$ cat src/rtl/tone_gen.sv
// Square-wave tone generator: a sequential restoring divider turns a note frequency into a
// half-period cycle count, and a counter toggles the output once per half period.
module tone_gen #(
  parameter int unsigned CLK_HZ = 100000000,
  parameter int unsigned FREQ_W = 12,
  parameter int unsigned DIV_W  = 27
) (
  input  logic              clk,
  input  logic              rst_n,
  input  logic [FREQ_W-1:0] freq,
  input  logic              en,
  output logic              audio_out,
  output logic              period_tick,
  output logic              busy,
  output logic [DIV_W-1:0]  half_period
);

  localparam int unsigned      CntW     = $clog2(DIV_W + 1);
  localparam logic [DIV_W-1:0] Dividend = DIV_W'(CLK_HZ);

  typedef enum logic [1:0] {StIdle, StDiv, StDone} state_e;

  state_e            state_q;
  logic [FREQ_W-1:0] freq_l_q;
  logic [DIV_W-1:0]  pending_q, dvd_q, quo_q, cnt_q;
  logic [FREQ_W:0]   dvs_q, rem_q, rem_sub;
  logic [FREQ_W+1:0] rem_sh;
  logic [CntW-1:0]   bit_cnt_q;
  logic              rem_ge, running_q;

  // One restoring step: bring down the next dividend bit, subtract if it fits.
  always_comb begin
    rem_sh  = {rem_q, dvd_q[DIV_W-1]};
    rem_ge  = rem_sh >= {1'b0, dvs_q};
    rem_sub = (FREQ_W+1)'(rem_sh - {1'b0, dvs_q});
  end

  always_ff @(posedge clk or negedge rst_n) begin
    if (!rst_n) begin
      state_q   <= StIdle;
      freq_l_q  <= '0;
      pending_q <= '0;
      busy      <= 1'b0;
      dvd_q     <= '0;
      quo_q     <= '0;
      dvs_q     <= '0;
      rem_q     <= '0;
      bit_cnt_q <= '0;
    end else if (freq == '0) begin
      state_q   <= StIdle;
      freq_l_q  <= '0;
      pending_q <= '0;
      busy      <= 1'b0;
    end else if (state_q != StDone && freq != freq_l_q) begin
      // New pitch while idle or mid-division: (re)start from the top.
      state_q   <= StDiv;
      freq_l_q  <= freq;
      busy      <= 1'b1;
      dvd_q     <= Dividend;
      quo_q     <= '0;
      rem_q     <= '0;
      dvs_q     <= {freq, 1'b0};
      bit_cnt_q <= CntW'(DIV_W);
    end else begin
      unique case (state_q)
        StIdle: ;
        StDiv: begin
          rem_q     <= rem_ge ? rem_sub : rem_sh[FREQ_W:0];
          quo_q     <= {quo_q[DIV_W-2:0], rem_ge};
          dvd_q     <= {dvd_q[DIV_W-2:0], 1'b0};
          bit_cnt_q <= bit_cnt_q - CntW'(1);
          if (bit_cnt_q == CntW'(1)) state_q <= StDone;
        end
        StDone: begin
          pending_q <= (quo_q == '0) ? DIV_W'(1) : quo_q;
          busy      <= 1'b0;
          state_q   <= StIdle;
        end
        default: state_q <= StIdle;
      endcase
    end
  end

  // running_q distinguishes a re-enabled wave from the normal low half of a running one.
  always_ff @(posedge clk or negedge rst_n) begin
    if (!rst_n) begin
      audio_out   <= 1'b0;
      period_tick <= 1'b0;
      half_period <= '0;
      cnt_q       <= '0;
      running_q   <= 1'b0;
    end else if (!en) begin
      audio_out   <= 1'b0;
      period_tick <= 1'b0;
      cnt_q       <= '0;
      running_q   <= 1'b0;
    end else if (half_period == '0) begin
      if (pending_q != '0) begin
        half_period <= pending_q;
        cnt_q       <= '0;
        audio_out   <= 1'b1;
        period_tick <= 1'b1;
        running_q   <= 1'b1;
      end else begin
        period_tick <= 1'b0;
      end
    end else if (!running_q) begin
      audio_out   <= 1'b1;
      period_tick <= 1'b1;
      cnt_q       <= '0;
      running_q   <= 1'b1;
    end else if (cnt_q == half_period - DIV_W'(1)) begin
      cnt_q <= '0;
      if (pending_q == '0) begin
        half_period <= '0;
        audio_out   <= 1'b0;
        period_tick <= 1'b0;
        running_q   <= 1'b0;
      end else begin
        half_period <= pending_q;
        audio_out   <= ~audio_out;
        period_tick <= ~audio_out;
      end
    end else begin
      cnt_q       <= cnt_q + DIV_W'(1);
      period_tick <= 1'b0;
    end
  end

endmodule

$ cat config.mk
export PLATFORM = asap7
export DESIGN_NAME = tone_gen
export DESIGN_NICKNAME = d
export VERILOG_FILES = /design/src/rtl/tone_gen.sv
export SDC_FILE = /design/constraint.sdc
export NUM_CORES = 1
export LEC_CHECK = 0
export BUFFER_PORTS_ARGS = -buffer_cell BUFx2_ASAP7_75t_R
export CELL_PAD_IN_SITES_DETAIL_PLACEMENT = 1
export CELL_PAD_IN_SITES_GLOBAL_PLACEMENT = 2
export CORE_UTILIZATION = 35
export CORNER = TC
export CTS_BUF_LIST = BUFx8_ASAP7_75t_R
export CTS_CLUSTER_SIZE = 14
export DETAILED_ROUTE_END_ITERATION = 16
export PLACE_DENSITY_LB_ADDON = 0.1
export SLEW_MARGIN = 10
export SYNTH_ARGS = -nofsm -noshare
export SYNTH_HDL_FRONTEND = slang
export SYNTH_SLANG_ARGS = --single-unit
$ cat constraint.sdc
# times in ps, capacitances in fF
create_clock -name clk -period 1233 [get_ports clk]
set_input_delay 61.65 -clock clk [delete_from_list [all_inputs] [get_ports clk]]
set_output_delay 61.65 -clock clk [all_outputs]
set_load 3 [all_outputs]
==> metrics.md, run 1 <==
| Metric | Value |
|---|---|
| Top-area cell type share of the netlist area | `0.452` |
| WL/cell | `2.40 um` |
| Max VDD drop | `702 uV` |
| Die Ht | `22.5 um` |
| Core area | `413 sq um` |
| Clock sink total | `175` |
| Via count | `9424` |
| Starting density of the core | `0.355` |
| Largest net degree at the start of global routing | `65` |
| Htree depth | `4` |
| Rows | `75` |
| Reg-to-Reg End | `half_period[3]` |
| Max-cap violations | `0` |
| Reg2reg path depth | `11` |
| DRT antenna net count | `0` |
| CTS Buf Count | `17` |
| Startpoint Class | `primary input` |
| R2r setup slk | `624 ps` |
| Clock-pin slew on the worst setup and hold paths | `18 ps` |
| Worst-Margin Slew | `251 ps` |
| CTS tree | `done` |
| Crit-path cells | `BUFx2, OR4x1, OR5x1, OR5x1, NAND2x1, NOR2x1, NAND2x1, BUFx3, OAI22x1` |
| Syn_area_per_cell | `0.152 sq um` |
| Peak per-stage delay on the critical path | `148 ps` |
| Ys flop type | `DFFASRHQNx1` |
| Yosys cell types | `42` |
| Synth warnings | `1` |
| Area contributors post-synth | `DFFASRHQNx1 (45%), NAND2x1 (6.9%), XNOR2x2 (5.7%)` |
| CTS Hold Buffers Added | `0` |
| Routed wire length | `3.15 mm` |
| Setup TNS | `0 ps` |
| Leak | `112 nW` |
| I/O Buffers | `44` |
| Post-synthesis sequential area ratio | `0.452` |
| Peak Freq | `1.52 GHz` |
| Final min period | `659 ps` |
| Die ar. | `505 sq um` |
| Critical Path AT | `716 ps` |
| Routed M4 length | `109 um` |
| Clk_skew | `4.77 ps` |
| Area leader, netlist | `DFFASRHQNx1` |
| Fin crit share | `0.534` |
| CTS Buffer Depth | `2` |
| Die W | `22.5 um` |
| Post-CTS Setup Repair Bufs | `0` |
| PwrDens | `1670 nW/um^2` |
| Status | `finished clean` |
| Critical-path top delay cell | `NAND2x1` |
| WP data required | `1291 ps` |
| Gr usage total | `0.0780` |
| # setup viols final | `0` |
| Routed M3 length | `1.66 mm` |
| Worst slew margin | `0.215` |
| Dpl cell area | `157 sq um` |
| RSZ-0062 raised after global routing | `no` |
| RD Place Congestion | `0.558` |
| Post-synthesis to final-layout area growth | `10.2%` |
| Share of cells above drive strength 1 | `0.269` |
| Final hold viol count | `0` |
| Vias in the first global route | `8879` |
| Critical path endpoint category | `flip-flop` |
| Cells after synthesis | `963` |
| IO Pins | `45` |
| M2 wire length | `1.31 mm` |
| First drt pass iteration count | `3` |
| Iter 0 DRT Violations | `205` |
| CTS root buffer | `BUFx8` |
| HPWL after DPL | `2.27 mm` |
| Yosys reg bits | `175` |
| Hold crit path type | `in2async` |
| Post-layout nets | `1165` |
| Drt drc | `0` |
| Syn Std Cell Area | `147 sq um` |
| First-pass GRT wire length | `4.90 mm` |
| Worst-path fanout max | `40` |
| Gr ovfl total | `0` |
| Synth async-reset ratio | `1.00` |
| Ant. Diodes | `0` |
| Post-CTS sizing | `0` |
| Via/cell ratio | `7.19` |
| Reg-to-reg startpoint | `half_period[8]` |
| Clock Latency Late Sink | `69 ps` |
| Slew Limit Fails | `0` |
| WS Path Type | `in2reg` |
| Final Cell Area | `162 sq um` |
## synthesized netlist by cell type, types with 8 or more instances
cell / count
AND5x1: 16
OA21x2: 38
OR5x1: 8
AND2x2: 36
BUFx2: 41
OAI22x1: 37
OR2x2: 11
OA211x2: 51
NAND2x1: 115
AND4x1: 29
OR4x1: 13
AND3x1: 37
NOR2x1: 18
XOR2x2: 30
AO32x1: 16
OR3x1: 28
OAI21x1: 28
AO21x1: 35
XNOR2x2: 52
DFFASRHQNx1: 175
INVx1: 95
## logic make-up (layout without fill, tap and decap cells)
| group | count (synthesis) | count (layout) | synth area share |
|---|---|---|---|
| simple gates | 321 | 321 | 0.207 |
| compound gates | 224 | 224 | 0.177 |
| other cells | 1 | 175 | 0.000298 |
| xor+xnor | 84 | 84 | 0.0919 |
| flops | 175 | 175 | 0.452 |
| fa+ha+maj | 6 | 6 | 0.00586 |
| buf+inv | 152 | 176 | 0.0657 |
## critical path: cells and delay by family
| family | cells | cell delay (ps) |
|---|---|---|
| buffers and inverters | 2 | 105 |
| and+or+nand+nor | 6 | 501 |
| AOI/OAI and AO/OA | 1 | 24 |
## area by class of cell
type	count	area (sq um)
Tap cell	150	4.37
Inverter	95	4.16
Multi-Input combinational cell	635	70.8
Sequential cell	175	66.3
Clock buffer	19	3.32
Timing Repair Buffer	50	3.78
Fill cell	2456	251
Tie cell	175	7.65
Clock inverter	12	1.46
## placed cells by master, fill, tap and decap left out, types with 8 or more instances in the layout
| cell | netlist | final |
|---|---|---|
| OAI21x1 | 28 | 28 |
| AND4x1 | 29 | 29 |
| AND3x1 | 37 | 37 |
| OAI22x1 | 37 | 37 |
| OR3x1 | 28 | 28 |
| INVx1 | 95 | 96 |
| OA21x2 | 38 | 38 |
| TIEHIx1 | 1 | 175 |
| XOR2x2 | 30 | 30 |
| NOR2x1 | 18 | 18 |
| AND5x1 | 16 | 16 |
| OR5x1 | 8 | 8 |
| AO21x1 | 35 | 35 |
| AO32x1 | 16 | 16 |
| OR4x1 | 13 | 13 |
| NAND2x1 | 115 | 115 |
| OA211x2 | 51 | 51 |
| XNOR2x2 | 52 | 52 |
| OR2x2 | 11 | 11 |
| AND2x2 | 36 | 36 |
| BUFx8 | 0 | 19 |
| BUFx2 | 41 | 43 |
| DFFASRHQNx1 | 175 | 175 |
## metal layers
| metal | share of wire | global-route usage | vias to the layer above |
|---|---|---|---|
| M7 | 0 | 0 | - |
| M6 | 0 | 0 | 0 |
| M5 | 0.022 | 0.0230 | 0 |
| M4 | 0.035 | 0.0185 | 61 |
| M3 | 0.53 | 0.165 | 235 |
| M2 | 0.42 | 0.173 | 5588 |
| M1 | - | - | 3540 |
## flip-flops by register name, summed over array words and instances, names as in the netlist, 2 cells and up
register     cells
rem_q           13
half_period     27
pending_q       27
bit_cnt_q        5
dvs_q           12
quo_q           27
freq_l_q        12
dvd_q           19
state_q          2
cnt_q           27
## metrics by stage
step	hold slack [ps]	power, mW	std cells	worst slack, ps	util
final	4.81	0.271	1311	574	0.392
after CTS	3.88	0.274	1311	577	0.392
after global routing	2.51	0.282	1311	549	0.392
after detailed placement	57.3	0.152	1280	503	0.380
after global placement	56.2	0.152	1280	509	0.380
after floorplan	40.5	0.143	1137	750	-
## report_power, final
part	switching [mW]	leakage [nW]	total, mW	internal (mW)
combinational	0.0194	79.4	0.0348	0.0154
clock	0.0656	5.74	0.122	0.0569
sequential	0.00515	27.3	0.114	0.109
total	0.0901	112	0.271	0.181
## worst max-delay path by stage
stage                   startpoint         endpoint  slack (ps)  depth (start not counted)
global route               freq[6]        quo_q[11]         549                          9
floorplan           half_period[4]  half_period[12]         750                         13
finish                     freq[6]        quo_q[11]         574                          9
detailed placement         freq[6]        quo_q[11]         503                          9
CTS                        freq[6]        quo_q[11]         577                          9
global placement           freq[6]         quo_q[7]         509                          9
Power figures use the tool's default switching activity.
==> run 2, diff against run 1 <==
--- a/config.mk
+++ b/config.mk
@@ -5,6 +5,7 @@
 export SDC_FILE = /design/constraint.sdc
 export NUM_CORES = 1
 export LEC_CHECK = 0
+export ABC_AREA = 1
 export BUFFER_PORTS_ARGS = -buffer_cell BUFx2_ASAP7_75t_R
 export CELL_PAD_IN_SITES_DETAIL_PLACEMENT = 1
 export CELL_PAD_IN_SITES_GLOBAL_PLACEMENT = 2
==> constraint.sdc (replaced) <==
# times in ps, capacitances in fF
create_clock -name clk -period 690 [get_ports clk]
set_input_delay 34.5 -clock clk [delete_from_list [all_inputs] [get_ports clk]]
set_output_delay 34.5 -clock clk [all_outputs]
set_load 3 [all_outputs]
==> metrics.md, run 2 <==
| Metric | Value |
|---|---|
| Sw frac | `0.347 (+0.0144)` |
| Leading cell type in the layout, fill and taps excluded | `INVx1` |
| Most frequent cells in the layout | `INVx1 (199), DFFASRHQNx1 (175), TIEHIx1 (175), NOR2x1 (108), OAI21x1 (101)` |
| Post-layout nets | `1393 (+20%)` |
| Area contributors post-synth | `DFFASRHQNx1 (41%), OAI21x1 (7.2%), NOR2x1 (5.8%)` |
| CTS Buffer Depth | `2 (unchanged)` |
| Area leader, netlist | `DFFASRHQNx1` |
| CTS Buf Count | `17 (unchanged)` |
| WS Path Type | `reg2reg` |
| Syn_area_per_cell | `0.139 sq um (-8.8%)` |
| Final Cell Area | `181 sq um (+12%)` |
| Post-synthesis sequential area ratio | `0.408 (-0.0436)` |
| Sequential share of power | `0.414 (-0.006)` |
| Setup TNS | `0 ps (unchanged)` |
| Starting density of the core | `0.354 (-0.000743)` |
| Drt drc | `0 (unchanged)` |
| Fin worst setup slack | `131 ps (-443 ps)` |
| Worst slew margin | `0.247 (+0.0319)` |
| Critical Path AT | `620 ps (-96 ps)` |
| IO Pins | `45 (unchanged)` |
| Ys flop type | `DFFASRHQNx1` |
| Vias in the first global route | `10100 (+14%)` |
| CTS root buffer | `BUFx8` |
| Combinational share of power | `0.079 (-0.050)` |
| Hold wc startpoint | `freq[0]` |
| Status | `finished clean` |
| Synth warnings | `1 (unchanged)` |
| RSZ-0062 raised after global routing | `no` |
| Clock share of power | `0.507 (+0.055)` |
| Pre-CTS WS | `138 ps (-366 ps)` |
| Clock-pin slew on the worst setup and hold paths | `23 ps (+4 ps)` |
| Post-synthesis to final-layout area growth | `11.3%` |
| Slew Limit Fails | `0 (unchanged)` |
| Startpoint Class | `flip-flop` |
| Hold crit path type | `in2reg` |
| Setup crit start | `half_period[1]` |
| Gr ovfl total | `0 (unchanged)` |
| Htree depth | `4 (unchanged)` |
| Iter 0 DRT Violations | `193 (-5.9%)` |
| Fin crit share | `0.810` |
| WP data required | `751 ps (-539 ps)` |
| Leak | `136 nW (+21%)` |
| Routed wire length | `3.84 mm (+22%)` |
| Fillers | `2806 (+14%)` |
| Final min period | `559 ps` |
| Final hold viol count | `0 (unchanged)` |
| Dominant cell by count in the synthesized netlist | `INVx1` |
| CTS tree | `done` |
| Share of cells above drive strength 1 | `0.168 (-0.101)` |
| WL/cell | `2.48 um (+3.1%)` |
| Gr usage total | `0.0854 (+0.00748)` |
| HPWL after DPL | `2.97 mm (+31%)` |
| Via/cell ratio | `7.03 (-2.2%)` |
| First drt pass iteration count | `4 (+1)` |
| Die ar. | `554 sq um (+9.7%)` |
| Int Pwr | `0.290 mW (+61%)` |
| Hold slack | `3.44 ps (-1.37 ps)` |
| Max VDD drop | `1580 uV (+120%)` |
| Rows | `79 (+5.3%)` |
| First-pass GRT wire length | `5.86 mm (+19%)` |
| Clock Latency Late Sink | `70 ps (about the same)` |
| Clock sink total | `175 (unchanged)` |
| Yosys cell types | `35 (-17%)` |
| # setup viols final | `0 (unchanged)` |
| Via count | `10900 (+15%)` |
| Clk_skew | `7.47 ps (+2.70 ps)` |
| NetSw | `0.154 mW (+71%)` |
| Critical path endpoint category | `flip-flop` |
| RD Place Congestion | `0.571 (+2.4%)` |
| Die W | `23.5 um (+4.7%)` |
| PwrDens | `2460 nW/um^2 (+47%)` |
| Worst-path fanout max | `18 (-55%)` |
| Peak Freq | `1.79 GHz` |
| Syn Std Cell Area | `163 sq um (+11%)` |
| Top-area cell type share of the netlist area | `0.408 (-0.0436)` |
| Largest net degree at the start of global routing | `102 (+57%)` |
| Most frequent cells after synthesis | `INVx1 (199), DFFASRHQNx1 (175), NOR2x1 (108), OAI21x1 (101), NAND2x1 (90)` |
| Dpl cell area | `175 sq um (+11%)` |
| Yosys reg bits | `175 (unchanged)` |
| Ant. Diodes | `0 (unchanged)` |
| Worst-Margin Slew | `241 ps (-10.2 ps)` |
| Cells after synthesis | `1168 (+21%)` |
| I/O Buffers | `44 (unchanged)` |
| Die Ht | `23.5 um (+4.7%)` |
| Synth async-reset ratio | `1.00 (unchanged)` |
| Core area | `458 sq um (+11%)` |
| Reg-to-reg startpoint | `half_period[1]` |
| Post-CTS sizing | `0 (unchanged)` |
| Max-cap violations | `0 (unchanged)` |
| DRT antenna net count | `0 (unchanged)` |
[run 2: cell types whose count changed after synthesis, sizes merged, moves of 20 or more]
cell / change
INV: +107
NOR2: +100
OAI21: +73
OA211: -51
AO21: +34
XNOR2: -34
AO22: +26
OA21: -26
AOI21: +23
NAND2: -20
OAI22: -20
OR3: -20
XOR2: +20
[run 2: logic make-up after synthesis]
logic type                 Yosys count  share of synthesized area
and+or+nand+nor                    386                      0.241
AOI/OAI and AO/OA                  289                      0.200
buffers and inverters              244                     0.0778
DFF                                175                      0.408
xor gates and xnor gates            70                     0.0693
adders and majority gates            3                    0.00287
other                                1                   0.000269
[run 2: power groups by stage]
| stage | registers (mW) | logic (mW) | clock network [mW] |
|---|---|---|---|
| floorplan | 0.189 | 0.0245 | 0 |
| global placement | 0.190 | 0.0347 | 0 |
| detailed placement | 0.189 | 0.0348 | 0 |
| CTS | 0.184 | 0.0355 | 0.231 |
| global route | 0.184 | 0.0380 | 0.241 |
| finish | 0.184 | 0.0354 | 0.226 |
[run 2: final timing paths]
kind,end,slack [ps],cells after the start
min in group asynchronous,quo_q[10],6,2
setup reg to reg,half_period[5],131,15
hold reg to reg,dvd_q[23],56,1
max in group asynchronous,cnt_q[15],508,3
hold / removal,dvs_q[1],3,3
setup / recovery,half_period[5],131,15
[run 2: critical path, stage by stage, from the launching register on]
cell,delay [ps]
DFFASRHQNx1,93
NAND2x2,30
NOR2x2,41
NAND2x2,41
NOR2x2,31
NAND2x1,18
XOR2x2,35
INVx1,14
AOI21x1,11
NAND2x1,18
NOR2x1,13
NAND2x1,15
NOR3x1,15
OAI21x1,88
BUFx3,60
OAI21x1,14
[run 2: cell type report]
cell class,count,area [sq um],area share
Multi-Input combinational cell,748,83.5,0.462
Tap cell,158,4.61,0.0255
Timing Repair Buffer,58,4.45,0.0246
Tie cell,175,7.65,0.0423
Clock buffer,17,2.97,0.0165
Clock inverter,15,2.42,0.0134
Sequential cell,175,66.3,0.367
Inverter,202,8.88,0.0491
[run 2: stage by stage]
stage	std cells	utilization	total power, mW
global placement	1510	0.382	0.224
global route	1548	0.394	0.463
finish	1548	0.394	0.445
floorplan	1342	-	0.214
CTS	1548	0.394	0.451
detailed placement	1510	0.382	0.224
[run 2: per-layer routing]
| layer | wire [um] | vias to the layer above | global-route usage |
|---|---|---|---|
| M1 | - | 4090 | - |
| M2 | 1570 | 6401 | 0.194 |
| M3 | 2030 | 324 | 0.182 |
| M4 | 158 | 66 | 0.0209 |
| M5 | 78 | 0 | 0.0190 |
| M6 | 0 | 0 | 0 |
| M7 | 0 | - | 0 |
[run 2: what timing repair did]
item                                   4_1_cts  5_1_grt
endpoints found under the hold margin       19        0
hold buffers                                 6        0
setup buffers                                0        0
setup endpoints to repair                    0        0
